### src/rtl/game_pkg.sv
// Shared types and constants for the Mental Math game stages.
package game_pkg;
    typedef enum logic [2:0] {
        IDLE     = 3'd0,
        GEN      = 3'd1,
        WAIT_ANS = 3'd2,
        CHECK    = 3'd3,
        FEEDBACK = 3'd4,
        DONE     = 3'd5
    } state_t;

    // Feedback taps b7, b5, b4, b3 of the 8-bit Fibonacci LFSR
    localparam logic [7:0] LFSR_TAPS = 8'b1011_1000;

    localparam int OP_W    = 4;
    localparam int ANS_W   = 5;
    localparam int SCORE_W = 4;
endpackage

### src/rtl/lfsr8.sv
// 8-bit Fibonacci LFSR, shift-left, advances only when step is high.
module lfsr8
    import game_pkg::*;
#(
    parameter logic [7:0] SEED = 8'hA5
) (
    input  logic       clk,
    input  logic       rst,
    input  logic       step,
    output logic [7:0] state
);
    always_ff @(posedge clk) begin
        if (!rst)
            state <= SEED;
        else if (step)
            state <= {state[6:0], ^(state & LFSR_TAPS)};
    end
endmodule

### src/rtl/game_round_controller.sv
// Mental Math round sequencer: operand generation, answer timing, scoring.
module game_round_controller
    import game_pkg::*;
#(
    parameter int         CLK_PER_TICK = 50000000,
    parameter int         ROUND_TICKS  = 10,
    parameter int         NUM_ROUNDS   = 8,
    parameter logic [7:0] LFSR_SEED    = 8'hA5
) (
    input  logic               clk,
    input  logic               rst,
    input  logic               logged_in,
    input  logic               submit,
    input  logic [ANS_W-1:0]   answer,
    output logic [OP_W-1:0]    operand_a,
    output logic [OP_W-1:0]    operand_b,
    output logic [3:0]         round_num,
    output logic [SCORE_W-1:0] score,
    output logic [3:0]         time_left,
    output logic               correct,
    output logic               wrong,
    output logic               game_over
);
    localparam int            TW        = (CLK_PER_TICK > 1) ? $clog2(CLK_PER_TICK) : 1;
    localparam logic [TW-1:0] TICK_LAST = TW'(CLK_PER_TICK - 1);
    localparam logic [3:0]    LAST_RND  = 4'(NUM_ROUNDS - 1);

    state_t           state, next_state;
    logic [TW-1:0]    tick_cnt;
    logic [ANS_W-1:0] ans_q;
    logic [7:0]       lfsr;
    logic             lfsr_step;
    logic             tick_wrap;
    logic [ANS_W-1:0] sum;

    assign tick_wrap = (tick_cnt == TICK_LAST);
    assign sum       = {1'b0, operand_a} + {1'b0, operand_b};

    lfsr8 #(.SEED(LFSR_SEED)) u_lfsr (
        .clk   (clk),
        .rst   (rst),
        .step  (lfsr_step),
        .state (lfsr)
    );

    always_ff @(posedge clk) begin
        if (!rst) state <= IDLE;
        else      state <= next_state;
    end

    always_comb begin
        next_state = state;
        if (state != IDLE && !logged_in)
            next_state = IDLE;
        else begin
            case (state)
                IDLE:     if (logged_in) next_state = GEN;
                GEN:      next_state = WAIT_ANS;
                // submit takes priority over a timeout on the same edge
                WAIT_ANS: if (submit) next_state = CHECK;
                          else if (tick_wrap && time_left == 4'd1) next_state = FEEDBACK;
                CHECK:    next_state = FEEDBACK;
                FEEDBACK: if (tick_wrap) next_state = (round_num == LAST_RND) ? DONE : GEN;
                DONE:     next_state = DONE;
                default:  next_state = IDLE;
            endcase
        end
    end

    always_comb begin
        game_over = (state == DONE);
        lfsr_step = (state == GEN);
    end

    always_ff @(posedge clk) begin
        if (!rst || state == IDLE || !logged_in) begin
            operand_a <= '0;
            operand_b <= '0;
            round_num <= '0;
            score     <= '0;
            time_left <= '0;
            correct   <= 1'b0;
            wrong     <= 1'b0;
            tick_cnt  <= '0;
            ans_q     <= '0;
        end else begin
            case (state)
                GEN: begin
                    operand_a <= lfsr[7:4];
                    operand_b <= lfsr[3:0];
                    time_left <= 4'(ROUND_TICKS);
                    tick_cnt  <= '0;
                end
                WAIT_ANS: begin
                    tick_cnt <= tick_wrap ? '0 : tick_cnt + TW'(1);
                    if (tick_wrap) time_left <= time_left - 4'd1;
                    if (submit)
                        ans_q <= answer;
                    else if (tick_wrap && time_left == 4'd1)
                        wrong <= 1'b1;
                end
                CHECK: begin
                    if (ans_q == sum) begin
                        correct <= 1'b1;
                        score   <= score + 4'd1;
                    end else
                        wrong <= 1'b1;
                    tick_cnt <= '0;
                end
                FEEDBACK: begin
                    if (tick_wrap) begin
                        tick_cnt <= '0;
                        correct  <= 1'b0;
                        wrong    <= 1'b0;
                        if (round_num != LAST_RND) round_num <= round_num + 4'd1;
                    end else
                        tick_cnt <= tick_cnt + TW'(1);
                end
                default: ;
            endcase
        end
    end
endmodule

### config.mk
export PLATFORM = asap7
export DESIGN_NAME = game_round_controller
export DESIGN_NICKNAME = d
export VERILOG_FILES = /design/src/rtl/game_pkg.sv /design/src/rtl/lfsr8.sv /design/src/rtl/game_round_controller.sv
export SDC_FILE = /design/constraint.sdc
export NUM_CORES = 1
export LEC_CHECK = 0
export BUFFER_PORTS_ARGS = -buffer_cell BUFx3_ASAP7_75t_R
export CAP_MARGIN = 15
export CORE_MARGIN = 1
export CORE_UTILIZATION = 49
export CORNER = BC
export CTS_BUF_LIST = BUFx16f_ASAP7_75t_R
export DETAILED_ROUTE_END_ITERATION = 7
export MAX_ROUTING_LAYER = M5
export PLACE_DENSITY = 0.73
export SKIP_CTS_REPAIR_TIMING = 1
export SLEW_MARGIN = 30
export SYNTH_ARGS = -nofsm -noshare
export SYNTH_HDL_FRONTEND = slang
export SYNTH_SLANG_ARGS = --single-unit
### constraint.sdc
# times in ps, capacitances in fF
create_clock -name clk -period 320 [get_ports clk]
set_input_delay 64 -clock clk [delete_from_list [all_inputs] [get_ports clk]]
set_output_delay 64 -clock clk [all_outputs]
set_load 1 [all_outputs]
### asap7_excerpts/config.mk
# From asap7/config.mk (excerpt)
# The design's config.mk overrides what is set with ?=.
export DONT_USE_CELLS          = *x1p*_ASAP7* *xp*_ASAP7*
export DONT_USE_CELLS          += SDF* ICG*
export IO_PLACER_H             ?= M4
export IO_PLACER_V             ?= M5
export MIN_ROUTING_LAYER       ?= M2
export MIN_CLK_ROUTING_LAYER   ?= M4
export MAX_ROUTING_LAYER       ?= M7
### asap7_excerpts/tech.lef
# From asap7/lef/asap7_tech_1x_201209.lef (excerpt)
LAYER M2
  TYPE ROUTING ;
  DIRECTION HORIZONTAL ;
  WIDTH 0.018 ;
  PITCH 0.045 0.036 ;
END M2
LAYER M3
  TYPE ROUTING ;
  DIRECTION VERTICAL ;
  PITCH 0.036 ;
  WIDTH 0.018 ;
END M3
LAYER M4
  TYPE ROUTING ;
  DIRECTION HORIZONTAL ;
  PITCH 0.048 ;
  WIDTH 0.024 ;
END M4
LAYER M5
  TYPE ROUTING ;
  DIRECTION VERTICAL ;
  PITCH 0.048 ;
  WIDTH 0.024 ;
END M5
LAYER M6
  TYPE ROUTING ;
  DIRECTION HORIZONTAL ;
  PITCH 0.064 ;
  WIDTH 0.032 ;
END M6
LAYER M7
  TYPE ROUTING ;
  DIRECTION VERTICAL ;
  PITCH 0.064 ;
  WIDTH 0.032 ;
  TYPE ROUTING ;
  DIRECTION VERTICAL ;
END M7
# From asap7/lef/asap7sc7p5t_28_R_1x_220121a.lef (excerpt)
SITE asap7sc7p5t
  CLASS CORE ;
  SIZE 0.054 BY 0.270 ;
END asap7sc7p5t
### asap7_excerpts/setRC.tcl
# From asap7/setRC.tcl (excerpt)
# kohm/um and fF/um, for estimates until the routed wires are extracted.
set_layer_rc -layer M2 -resistance 4.62311E-02 -capacitance 1.84542E-01
set_layer_rc -layer M3 -resistance 3.63251E-02 -capacitance 1.53955E-01
set_layer_rc -layer M4 -resistance 2.03083E-02 -capacitance 1.89434E-01
set_layer_rc -layer M5 -resistance 1.93005E-02 -capacitance 1.71593E-01
set_layer_rc -layer M6 -resistance 1.18619E-02 -capacitance 1.76146E-01
set_layer_rc -layer M7 -resistance 1.25311E-02 -capacitance 1.47030E-01
set_wire_rc -signal -resistance 3.23151E-02 -capacitance 1.73323E-01
set_wire_rc -clock -resistance 5.13971E-02 -capacitance 1.44549E-01
### asap7_excerpts/cells.lib
/* Excerpt of the cell library that the flow read, with its values unchanged. Cells: for some kinds
   of gate, the type with the most instances after synthesis (run 1). Some cells of the worst setup
   path after synthesis (run 1) are included. Delay tables are given for some arcs of that path.
   Units and nominal conditions, the same in each file, are given once. Other cells, attributes and
   tables are omitted. */
/* asap7/lib/NLDM/asap7sc7p5t_INVBUF_RVT_FF_nldm_220122.lib.gz */
library (asap7sc7p5t_INVBUF_RVT_FF_nldm_211120) {
  delay_model : table_lookup;
  capacitive_load_unit (1,ff);
  leakage_power_unit : "1pW";
  time_unit : "1ps";
  voltage_unit : "1V";
  nom_temperature : 0;
  nom_voltage : 0.77;
  operating_conditions (PVT_0P77V_0C) {
    process : 1;
    temperature : 0;
    voltage : 0.77;
  }
  cell (INVx1_ASAP7_75t_R) {
    area : 0.04374;
    leakage_power () {
      value : 32.6162;
    }
    pin (Y) {
      direction : output;
      function : "!A";
      max_capacitance : 46.08;
    }
    pin (A) {
      direction : input;
      capacitance : 0.683716;
    }
  }
}
/* asap7/lib/NLDM/asap7sc7p5t_OA_RVT_FF_nldm_211120.lib.gz */
library (asap7sc7p5t_OA_RVT_FF_nldm_211120) {
  cell (OA211x2_ASAP7_75t_R) {
    area : 0.11664;
    leakage_power () {
      value : 109.87;
    }
    pin (Y) {
      direction : output;
      function : "(A1 * B * C) + (A2 * B * C)";
      max_capacitance : 92.16;
    }
    pin (A1) {
      direction : input;
      capacitance : 0.541166;
    }
    pin (A2) {
      direction : input;
      capacitance : 0.570419;
    }
    pin (B) {
      direction : input;
      capacitance : 0.437017;
    }
    pin (C) {
      direction : input;
      capacitance : 0.447261;
    }
  }
}
/* asap7/lib/NLDM/asap7sc7p5t_SIMPLE_RVT_FF_nldm_211120.lib.gz */
library (asap7sc7p5t_SIMPLE_RVT_FF_nldm_250407) {
  lu_table_template (delay_template_7x7) {
    variable_1 : input_net_transition;
    variable_2 : total_output_net_capacitance;
  }
  cell (NAND2x1_ASAP7_75t_R) {
    area : 0.08748;
    cell_leakage_power : 73.0228;
    leakage_power () {
      value : 73.0228;
    }
    pin (Y) {
      direction : output;
      function : "(!A) + (!B)";
      max_capacitance : 46.08;
    }
    pin (A) {
      direction : input;
      capacitance : 1.07898;
    }
    pin (B) {
      direction : input;
      capacitance : 1.08055;
    }
  }
  cell (XOR2x2_ASAP7_75t_R) {
    area : 0.16038;
    pin (Y) {
      direction : output;
      function : "(A * !B) + (!A * B)";
      max_capacitance : 92.16;
      timing () {
        related_pin : "B";
        timing_sense : non_unate;
        timing_type : combinational;
        cell_rise (delay_template_7x7) {
          index_1 ("5, 10, 20, 40, 80, 160, 320");
          index_2 ("1.44, 2.88, 5.76, 11.52, 23.04, 46.08, 92.16");
          values ( \
            "23.7563, 26.3745, 30.8549, 38.8895, 54.2573, 84.6917, 145.422", \
            "25.3921, 28.0178, 32.4869, 40.5247, 55.8974, 86.3347, 147.082", \
            "28.3523, 30.9757, 35.4471, 43.4804, 58.8523, 89.293, 150.045", \
            "32.7811, 35.3928, 39.8584, 47.8967, 63.2699, 93.7107, 154.458", \
            "39.2371, 41.8523, 46.3264, 54.3679, 69.7531, 100.177, 160.907", \
            "48.7828, 51.403, 55.8866, 63.9474, 79.327, 109.777, 170.522", \
            "63.5591, 66.2051, 70.6985, 78.7952, 94.2042, 124.651, 185.44" \
          );
        }
      }
    }
    pin (A) {
      direction : input;
      capacitance : 0.995826;
    }
    pin (B) {
      direction : input;
      capacitance : 1.08174;
    }
  }
}
/* asap7/lib/NLDM/asap7sc7p5t_SEQ_RVT_FF_nldm_220123.lib */
library (asap7sc7p5t_SEQ_RVT_FF_nldm_220123) {
  lu_table_template (delay_template_7x7) {
    variable_1 : input_net_transition;
    variable_2 : total_output_net_capacitance;
  }
  cell (DFFHQNx1_ASAP7_75t_R) {
    area : 0.2916;
    leakage_power () {
      value : 150.698;
    }
    pin (QN) {
      direction : output;
      function : "IQN";
      max_capacitance : 46.08;
      timing () {
        related_pin : "CLK";
        timing_sense : non_unate;
        timing_type : rising_edge;
        cell_rise (delay_template_7x7) {
          index_1 ("5, 10, 20, 40, 80, 160, 320");
          index_2 ("0.72, 1.44, 2.88, 5.76, 11.52, 23.04, 46.08");
          values ( \
            "33.7549, 37.0862, 42.5329, 51.6495, 67.6078, 98.0141, 158.312", \
            "35.3278, 38.6193, 44.0722, 53.2093, 69.1807, 99.5755, 159.863", \
            "37.8917, 41.225, 46.6707, 55.7888, 71.7458, 102.15, 162.447", \
            "41.5975, 44.9369, 50.3807, 59.4977, 75.4545, 105.863, 166.15", \
            "46.4214, 49.7606, 55.2055, 64.3239, 80.2705, 110.691, 170.977", \
            "52.6827, 56.0193, 61.4665, 70.5944, 86.5556, 116.977, 177.287", \
            "60.1412, 63.481, 68.9239, 78.0464, 94.0076, 124.42, 184.711" \
          );
        }
      }
    }
    pin (CLK) {
      direction : input;
      capacitance : 0.52201;
    }
    pin (D) {
      direction : input;
      capacitance : 0.62135;
    }
    ff (IQN,IQNN) {
      clocked_on : "CLK";
      next_state : "!D";
    }
  }
}
Cells and area after synthesis (run 1), for the excerpt's cell types --
Instances and area:
- DFFHQNx1 | number 64, total area 18.662 um2
- INVx1 | number 40, total area 1.750 um2
- NAND2x1 | number 27, total area 2.362 um2
- OA211x2 | number 24, total area 2.799 um2
- XOR2x2 | number 8, total area 1.283 um2
- other types (25) | number 204, total area 21.666 um2
- total | number 367, total area 48.522 um2

Worst setup path after synthesis (run 1), arc by arc --
OpenSTA, ideal clock, no wires.
Start of the path: path type flip-flop to flip-flop, launch clock arrival 0.0 ps
Arc by arc:
- DFFHQNx1 | timing arc CLK to QN, edges rise to rise, input transition 0.0 ps, load capacitance 3.68 fF, arc delay 43.5 ps
- INVx1 | timing arc A to Y, edges rise to fall, input transition 30.4 ps, load capacitance 3.24 fF, arc delay 17.6 ps
- FAx1 | timing arc B to CON, edges fall to rise, input transition 22.3 ps, load capacitance 2.16 fF, arc delay 27.6 ps
- XOR2x2 | timing arc B to Y, edges rise to rise, input transition 41.0 ps, load capacitance 1.08 fF, arc delay 32.3 ps
- XNOR2x2 | timing arc A to Y, edges rise to fall, input transition 8.5 ps, load capacitance 0.61 fF, arc delay 23.9 ps
- OR4x1 | timing arc C to Y, edges fall to fall, input transition 6.5 ps, load capacitance 0.63 fF, arc delay 24.9 ps
- OR4x1 | timing arc D to Y, edges fall to fall, input transition 9.6 ps, load capacitance 3.96 fF, arc delay 36.8 ps
- OR4x1 | timing arc D to Y, edges fall to fall, input transition 25.8 ps, load capacitance 1.52 fF, arc delay 31.6 ps
- XNOR2x2 | timing arc B to Y, edges fall to rise, input transition 14.2 ps, load capacitance 0.58 fF, arc delay 21.5 ps
- AND2x2 | timing arc B to Y, edges rise to rise, input transition 6.5 ps, load capacitance 0.62 fF, arc delay 13.6 ps
End of the path: data arrival time 273.3 ps, data required time 305.0 ps, slack 31.6 ps

==> reports/metrics.yaml, run 1 <==
power_switching_w: 0.000236
netlist_area_um2: 48.5
num_antenna_cells: 0
crit_arrival_ps: 322
busiest_layer: "M2"
switching_share: 0.243
grt_use_m4: 0.0345
grtUsageTotal: 0.100
power_frac_clock: 0.504
required_ps: 346
grt_remaining_overflow: 0
final_nets: 406
synth_area_leaders: "DFFHQNx1 (38%), XNOR2x2 (6.6%), OA211x2 (5.8%)"
power_w: 0.000970
synth_warnings: 1
drv_slew: 0
cts-root-buf: "BUFx16f"
slowest_delay_ps: 47
peakVddDrop_mv: 6.80
status: "finished clean"
fmax_ghz: 3.39
synth_top_area_frac: 0.385
slowest_stage: "DFFHQNx1"
path_cells: "INVx1 > FAx1 > XOR2x2 > XNOR2x2 > OR4x1 > OR4x1 > OR4x1 > XNOR2x2 > AND2x2"
drive_above_1_share: 0.369
drtIter0Drc: 59
vias_per_cell: 6.85
die_area_um2: 143
io_pins: 32
rows: 36
hold_viol: 0
layout_commonest_cell: "DFFHQNx1"
synth_seq_cells: 64
h-tree-depth: 3
use_m2: 0.164
coreArea_um2: 96.1
seq_power_share: 0.352
combPwrFrac: 0.144
layout_min_cycle_time_ps: 295
ant_nets: 0
wl_um: 841
cts_max_path_buffers: 2
rsz0062_at_grt: "no"
path_clk_slew_ps: 9
finalSetupTns_ps: 0
crit_type: "flop to flop"
start_kind: "flop"
wl_per_cell_um: 1.78
setup-violations-final: 0
gp_congestion: 0.585
yosysSeqAreaShare: 0.385
synthCells: 367
grt_util_m3: 0.155
grt_max_degree: 23
avgSynthCellArea_um2: 0.132
fin_skew_ps: 2.92
die_w_um: 12.0
portBuffers: 31
crit_path_end_kind: "flop"
crit_top_cell: "OR4x1"
hold_class: "input port to flop"
dp_hpwl_um: 609
fin_util: 0.588
cts_tree: "done"
synth_area_leader_cell: "DFFHQNx1"
cts_sinks: 64
synthDistinctLibCells: 30
intPower_w: 0.000734
slew_headroom: 0.639
numCtsBuffers: 9
final_cell_mix: "DFFHQNx1 (64), INVx1 (41), BUFx3 (35)"
tightest_slew_ps: 115
first_global_vias: 3048
power.density_nw_per_um2: 17200
timing.final.crit_share: 0.923
maxCapViolations: 0
drtPass1Iterations: 4
die_h_um: 12.0
drc: 0
dr_total_vias: 3240
grt_pass1_wl_um: 1390
insertion_delay_ps: 37
start_util: 0.505
synthToLayoutAreaGrowth_pct: 16.4
p_leak_nw: 37.6
critical_path.max_fanout: 5
synth_nets: 377
==> power by group through the flow <==
stage	registers (W)	clock network, W	logic, W
after global placement	0.000348	0	0.000138
after floorplan	0.000343	0	0.000129
after global routing	0.000342	0.000504	0.000145
after detailed placement	0.000348	0	0.000139
final	0.000341	0.000489	0.000139
after CTS	0.000341	0.000493	0.000139
==> cell families (layout without fill, tap and decap cells) <==
group	after synthesis	count (layout)	share of synthesized area
flops	64	64	0.385
xor+xnor	28	28	0.0925
compound gates	73	73	0.181
fa+ha+maj	3	3	0.00962
buf+inv	58	92	0.0649
simple gates	141	141	0.268
==> routing by layer <==
layer,up-vias,wire length [um]
M1,1324,-
M2,1761,338
M3,129,413
M4,26,63
M5,0,25
M6,0,0
M7,-,0
==> final cells by class <==
| class | count | area (um2) |
|---|---|---|
| fillers | 490 | 39.6 |
| multi-input cells | 245 | 26.7 |
| flip-flops and latches | 64 | 18.7 |
| clock buffers | 12 | 3.85 |
| repair buffers | 36 | 3.21 |
| well taps | 72 | 2.10 |
| inverters | 40 | 1.75 |
| clock inverters | 4 | 0.219 |
==> registers in the layout, summed over array words and instances (netlist names), 4 cells and up <==
signal	flops
u_lfsr.state	8
operand_b	4
time_left	4
round_num	4
ans_q	5
tick_cnt	26
score	4
operand_a	4
==> critical path: cells and delay by family, from the launching register on <==
family,cells,cell delay (ps)
simple gates,4,110
buf+inv,1,18
xor+xnor,3,79
fa+ha+maj,1,29
flops,1,47
==> per-stage QoR <==
stage | cell area [um2] | cells | setup slack (ps) | hold WS (ps)
after CTS | 56.5 | 473 | 23.8 | 39.2
after floorplan | 48.5 | 367 | 31.6 | 44.7
after global placement | 52.4 | 457 | 27.0 | 46.0
after detailed placement | 52.4 | 457 | 22.4 | 45.9
final | 56.5 | 473 | 24.7 | 40.3
after global routing | 56.5 | 473 | 17.3 | 39.3
==> synthesized netlist by cell type, drive strengths merged <==
library cell  count
MAJ               2
AOI211           10
NAND2            27
AO22              2
DFFHQN           64
OA211            24
OAI21            12
INV              40
NOR3              1
AOI22             1
FA                1
XOR2              8
AND2             18
OR4              16
NOR2             10
AND4              1
AO21             10
OR2              13
OR5               9
NAND3             1
BUF              18
OA21             11
AND3             24
OAI22             1
OA22              1
XNOR2            20
AOI21             1
OR3              21
==> worst paths after layout <==
check,end,startpoint,slack (ps),cells after the start
max,score[3]$_SDFFE_PP0P_,operand_b[1]$_SDFFE_PP0P_,25,9
min,u_lfsr.state[2]$_SDFFE_PN1P_,rst,40,2
max reg2reg,score[3]$_SDFFE_PP0P_,operand_b[1]$_SDFFE_PP0P_,25,9
min reg2reg,u_lfsr.state[2]$_SDFFE_PN1P_,u_lfsr.state[2]$_SDFFE_PN1P_,46,2
Power figures use the tool's default switching activity.
==> inputs of run 2 (changes only) <==
--- a/config.mk
+++ b/config.mk
@@ -11,6 +11,7 @@
 export CORE_UTILIZATION = 49
 export CORNER = BC
 export CTS_BUF_LIST = BUFx16f_ASAP7_75t_R
+export CTS_CLUSTER_SIZE = 28
 export DETAILED_ROUTE_END_ITERATION = 7
 export MAX_ROUTING_LAYER = M5
 export PLACE_DENSITY = 0.73
==> constraint.sdc (replaced) <==
# times in ps, capacitances in fF
create_clock -name clk -period 300 [get_ports clk]
set_input_delay 60 -clock clk [delete_from_list [all_inputs] [get_ports clk]]
set_output_delay 60 -clock clk [all_outputs]
set_load 1 [all_outputs]
==> reports/metrics.yaml, run 2 (synthesis results as in run 1) <==
status: "finished clean"
grtUsageTotal: 0.0993  # -0.00115
finalWorstSetupSlack_ps: 14.9  # -9.81 ps
slew_headroom: 0.661  # +0.0213
place_ws_ps: 11.5  # -11.0 ps
largest_reg_flops: 26  # unchanged
setup-violations-final: 0  # unchanged
start_kind: "flop"
drtIter0Drc: 84  # +42%
final_cell_mix: "DFFHQNx1 (64), INVx1 (42), BUFx3 (41)"
die_h_um: 12.0  # unchanged
rows: 36  # unchanged
top_layer: "M5"
stdcell_area_um2: 56.2  # -0.57%
finalSetupTns_ps: 0  # unchanged
crit_path_end_kind: "flop"
crit_arrival_ps: 312  # -10 ps
num_antenna_cells: 0  # unchanged
top_register: "tick_cnt"
routed-wl-m3_um: 409  # -0.97%
wl_per_cell_um: 1.74  # -2.1%
critPathLaunch: "operand_b[0]$_SDFFE_PP0P_"
peakVddDrop_mv: 7.71  # +13%
tightest_slew_ps: 109  # -6.82 ps
hold_class: "input port to flop"
grt_max_degree: 24  # +4.3%
maxCapViolations: 0  # unchanged
dp_hpwl_um: 620  # +1.7%
portBuffers: 31  # unchanged
p_leak_nw: 37.5  # -0.37%
critical_path.max_fanout: 5  # unchanged
reg2reg_depth: 9  # unchanged
regToRegSetupSlack_ps: 15  # -10 ps
grt_pass1_wl_um: 1370  # -1.9%
layout_commonest_cell: "DFFHQNx1"
die_area_um2: 143  # unchanged
whs_ps: 36.1  # -4.13 ps
dr_total_vias: 3209  # -0.96%
cts-root-buf: "BUFx16f"
final_nets: 411  # +1.2%
drv_slew: 0  # unchanged
h-tree-depth: 3  # unchanged
drive_above_1_share: 0.374  # +0.00531
io_pins: 32  # unchanged
drc: 0  # unchanged
ant_nets: 0  # unchanged
m2Wirelength_um: 345  # +2.1%
gp_congestion: 0.594  # +1.6%
power_w: 0.000952  # -1.8%
layout_min_cycle_time_ps: 285  # -10.2 ps
start_util: 0.505  # unchanged
reg2reg_to: "score[3]$_SDFFE_PP0P_"
grt_remaining_overflow: 0  # unchanged
die_w_um: 12.0  # unchanged
endpoint: "score[3]$_SDFFE_PP0P_"
r2r_start: "operand_b[0]$_SDFFE_PP0P_"
fmax_ghz: 3.51  # +3.6%
wl_m4_um: 56  # -11%
numCtsBuffers: 9  # unchanged
drtPass1Iterations: 3  # -1
first_global_vias: 3018  # -0.98%
timing.final.crit_share: 0.950  # +0.0276
cts_tree: "done"
coreArea_um2: 96.1  # unchanged
top_regs: "tick_cnt: 26 flops, u_lfsr.state: 8 flops, ans_q: 5 flops"
power.density_nw_per_um2: 16900  # -1.3%
fin_skew_ps: 3.18  # +0.262 ps
path_clk_slew_ps: 8  # about the same
wl_um: 832  # -1.1%
vias_per_cell: 6.71  # -2.0%
hold_viol: 0  # unchanged
required_ps: 327  # -20 ps
crit_type: "flop to flop"
synthToLayoutAreaGrowth_pct: 15.8
placed_cell_area_um2: 52.8  # +0.72%
insertion_delay_ps: 38  # about the same
cts_sinks: 64  # unchanged
rsz0062_at_grt: "no"
cts_max_path_buffers: 2  # unchanged
## run 2: changes by cell type in the layout (fill, tap and decap cells not counted), sizes merged
cell  change
BUF       +2
INV       +3
## run 2: area by class of cell
class / instances / area [um2]
clock buffers: 9 / 2.89
clock inverters: 7 / 0.481
fillers: 497 / 39.9
inverters: 40 / 1.75
multi-input cells: 245 / 26.7
flip-flops and latches: 64 / 18.7
well taps: 72 / 2.10
repair buffers: 41 / 3.59
## run 2: worst min-delay path by stage
stage,start,to,slack [ps],depth (start not counted)
2_1_floorplan,tick_cnt[23]$_SDFFE_PP0P_,tick_cnt[23]$_SDFFE_PP0P_,45,1
3_3_place_gp,u_lfsr.state[2]$_SDFFE_PN1P_,u_lfsr.state[2]$_SDFFE_PN1P_,46,2
3_5_place_dp,u_lfsr.state[2]$_SDFFE_PN1P_,u_lfsr.state[2]$_SDFFE_PN1P_,46,2
4_1_cts,rst,u_lfsr.state[0]$_SDFFE_PN1P_,35,2
5_1_grt,rst,u_lfsr.state[5]$_SDFFE_PN1P_,35,2
6_report,rst,u_lfsr.state[0]$_SDFFE_PN1P_,36,2
## run 2: where the power goes
group	leakage (nW)	internal [W]	switching, W
clock	3.25	0.000282	0.000157
combinational	23.8	0.0000705	0.0000818
sequential	10.4	0.000348	0.0000127
## run 2: routing by layer
| layer | GRT usage | vias up |
|---|---|---|
| M5 | 0.0253 | 0 |
| M7 | - | - |
| M3 | 0.150 | 125 |
| M6 | - | 0 |
| M2 | 0.164 | 1724 |
| M4 | 0.0339 | 26 |
| M1 | - | 1334 |
## run 2: stage by stage
stage	std cells	utilization
2_1_floorplan	367	-
5_1_grt	478	0.585
3_5_place_dp	462	0.550
6_report	478	0.585
3_3_place_gp	462	0.550
4_1_cts	478	0.585
## run 2: critical path, cell delays in order, from the launching register on
cell and delay (ps):
DFFHQNx1 44, NOR2x1 15, FAx1 25, XOR2x2 32, XNOR2x2 24, OR4x1 25
OR4x1 38, OR4x1 33, XNOR2x2 22, AND2x2 14
==> inputs of run 3 (changes only) <==
--- a/config.mk
+++ b/config.mk
@@ -19,4 +19,6 @@
 export SLEW_MARGIN = 30
 export SYNTH_ARGS = -nofsm -noshare
 export SYNTH_HDL_FRONTEND = slang
+export SYNTH_HIERARCHICAL = 1
+export SYNTH_MINIMUM_KEEP_SIZE = 0
 export SYNTH_SLANG_ARGS = --single-unit
==> reports/metrics.yaml, run 3 <==
drv_slew: 0  # unchanged
yosysSeqAreaShare: 0.384  # -0.000922
intPower_w: 0.000763  # +8.8%
whs_ps: 36.8  # +0.699 ps
maxCapViolations: 0  # unchanged
finalSetupTns_ps: 0  # unchanged
slew_headroom: 0.766  # +0.105
die_w_um: 12.0  # +0.10%
layout_min_cycle_time_ps: 259  # -26.6 ps
hold_class: "flop to flop"
setup-violations-final: 0  # unchanged
critical_path.max_fanout: 14  # +9
top_register: "tick_cnt"
io_pins: 32  # unchanged
cpLargestDelayFamily: "simple AND/OR/NAND/NOR gates"
finalNonFillerCells: 473  # -1.0%
synth_warnings: 33  # +32
path_buf_inv: 0  # unchanged
first_global_vias: 3031  # +0.43%
slowest_delay_ps: 51  # +7 ps
numCtsBuffers: 9  # unchanged
crit_arrival_ps: 289  # -23 ps
avgSynthCellArea_um2: 0.133  # +0.52%
status: "finished clean"
portBuffers: 31  # unchanged
synth_ff_type: "DFFHQNx1"
path_clk_slew_ps: 8  # about the same
synth_nets: 376  # -0.27%
power_w: 0.00104  # +9.3%
synth_area_leader_cell: "DFFHQNx1"
cts-root-buf: "BUFx16f"
p_leak_nw: 38.8  # +3.4%
fin_skew_ps: 2.70  # -0.481 ps
power_frac_clock: 0.434  # -0.027
peakVddDrop_mv: 6.22  # -19%
cts_max_path_buffers: 2  # unchanged
top_regs: "tick_cnt: 26 flops, u_lfsr/state: 8 flops, ans_q: 5 flops"
gp_congestion: 0.580  # -2.3%
drtPass1Iterations: 4  # +1
crit_path_end_kind: "flop"
num_antenna_cells: 0  # unchanged
coreArea_um2: 96.6  # +0.55%
tightest_slew_ps: 74.9  # -33.8 ps
synth_area_leaders: "DFFHQNx1 (38%), XOR2x2 (5.6%), OA211x2 (5.5%)"
final_nets: 407  # -0.97%
crit_top_cell: "OR4x1"
grtUsageTotal: 0.0970  # -0.00227
crit_type: "flop to flop"
vias_per_cell: 6.63  # -1.2%
grt_remaining_overflow: 0  # unchanged
insertion_delay_ps: 37  # about the same
slowest_stage: "OA211x2"
timing.final.crit_share: 0.862  # -0.0887
seq_power_share: 0.363  # -0.016
cts_sinks: 64  # unchanged
dp_cells: 458  # -0.87%
wl_um: 800  # -3.8%
die_area_um2: 143  # +0.20%
fmax_ghz: 3.87  # +10%
stdcell_area_um2: 55.8  # -0.70%
placed_cell_area_um2: 52.3  # -0.94%
wl_per_cell_um: 1.69  # -2.8%
start_kind: "flop"
synthCells: 366  # -0.27%
drtIter0Drc: 65  # -23%
switching_share: 0.267  # +0.00358
rows: 36  # unchanged
yosysMostFrequentCell: "DFFHQNx1"
async_flop_share: 0  # unchanged
die_h_um: 12.0  # +0.10%
hold_viol: 0  # unchanged
grt_pass1_wl_um: 1360  # -0.37%
netlist_area_um2: 48.6  # +0.24%
h-tree-depth: 3  # unchanged
synth_commonest_cells: "DFFHQNx1 (64), INVx1 (42), NAND2x1 (27)"
synth_seq_cells: 64  # unchanged
final_cell_mix: "DFFHQNx1 (64), INVx1 (44), BUFx3 (36)"
synth_top_area_frac: 0.384  # -0.000922
dr_total_vias: 3136  # -2.3%
ant_nets: 0  # unchanged
combPwrFrac: 0.203  # +0.043
drc: 0  # unchanged
power.density_nw_per_um2: 18700  # +10%
largest_reg_flops: 26  # unchanged
power_switching_w: 0.000278  # +11%
required_ps: 330  # +4 ps
cts_tree: "done"
path_cells: "OR4x1 > OR5x1 > OR4x1 > OR3x2 > OA211x2 > AND2x4"
rsz0062_at_grt: "no"
start_util: 0.504  # -0.00153
layout_commonest_cell: "DFFHQNx1"
drive_above_1_share: 0.401  # +0.0271
synthToLayoutAreaGrowth_pct: 14.7
dp_hpwl_um: 583  # -5.9%
synthDistinctLibCells: 34  # +13%
grt_max_degree: 28  # +17%
[run 3: cell types whose count changed after synthesis, moves of 4 or more]
cell	change
AND2x4	+10
AOI211x1	-10
XOR2x2	+9
XNOR2x2	-7
BUFx2	-6
OR2x2	+6
AND5x1	+4
NOR2x1	-4
OAI21x1	-4
OR4x1	-4
[run 3: cells by family after synthesis]
logic type / synth area share
DFF: 0.384
AOI/OAI and AO/OA: 0.127
adders and majority gates: 0.00959
and+or+nand+nor: 0.298
xor gates and xnor gates: 0.110
buffers and inverters: 0.0719
[run 3: path summary, 6_finish.rpt]
path,startpoint,endpoint,slack (ps),cells past startpoint
min reg2reg,wrong$_SDFFE_PP0P_,wrong$_SDFFE_PP0P_,37,1
max,tick_cnt[21]$_SDFFE_PP0P_,tick_cnt[22]$_SDFFE_PP0P_,41,6
min,wrong$_SDFFE_PP0P_,wrong$_SDFFE_PP0P_,37,1
max reg2reg,tick_cnt[21]$_SDFFE_PP0P_,tick_cnt[22]$_SDFFE_PP0P_,41,6
[run 3: stage by stage]
stage | util | worst slack, ps
2_1_floorplan | - | 42.8
3_3_place_gp | 0.542 | 44.5
3_5_place_dp | 0.542 | 41.8
4_1_cts | 0.578 | 42.1
5_1_grt | 0.578 | 37.5
6_report | 0.578 | 41.5
[run 3: area by class of cell]
type / instances / area [um2]
flip-flops and latches: 64 / 18.7
inverters: 43 / 1.92
well taps: 72 / 2.10
clock inverters: 5 / 0.262
clock buffers: 10 / 3.21
fillers: 469 / 40.8
multi-input cells: 243 / 26.5
repair buffers: 36 / 3.15
[run 3: layer usage]
layer / track usage / vias to the layer above / wire length, um / part of all wire
M6: - / 0 / 0 / 0
M5: 0.0289 / 0 / 22 / 0.028
M7: - / - / 0 / 0
M2: 0.178 / 1696 / 356 / 0.45
M4: 0.0213 / 29 / 48 / 0.060
M3: 0.138 / 121 / 373 / 0.47
M1: - / 1290 / - / -
[run 3: power by group through the flow]
| stage | clock network (W) | logic [W] | registers (W) |
|---|---|---|---|
| finish | 0.000452 | 0.000211 | 0.000378 |
| global route | 0.000467 | 0.000220 | 0.000378 |
| CTS | 0.000454 | 0.000211 | 0.000378 |
| detailed placement | 0 | 0.000210 | 0.000385 |
| global placement | 0 | 0.000208 | 0.000385 |
| floorplan | 0 | 0.000201 | 0.000382 |
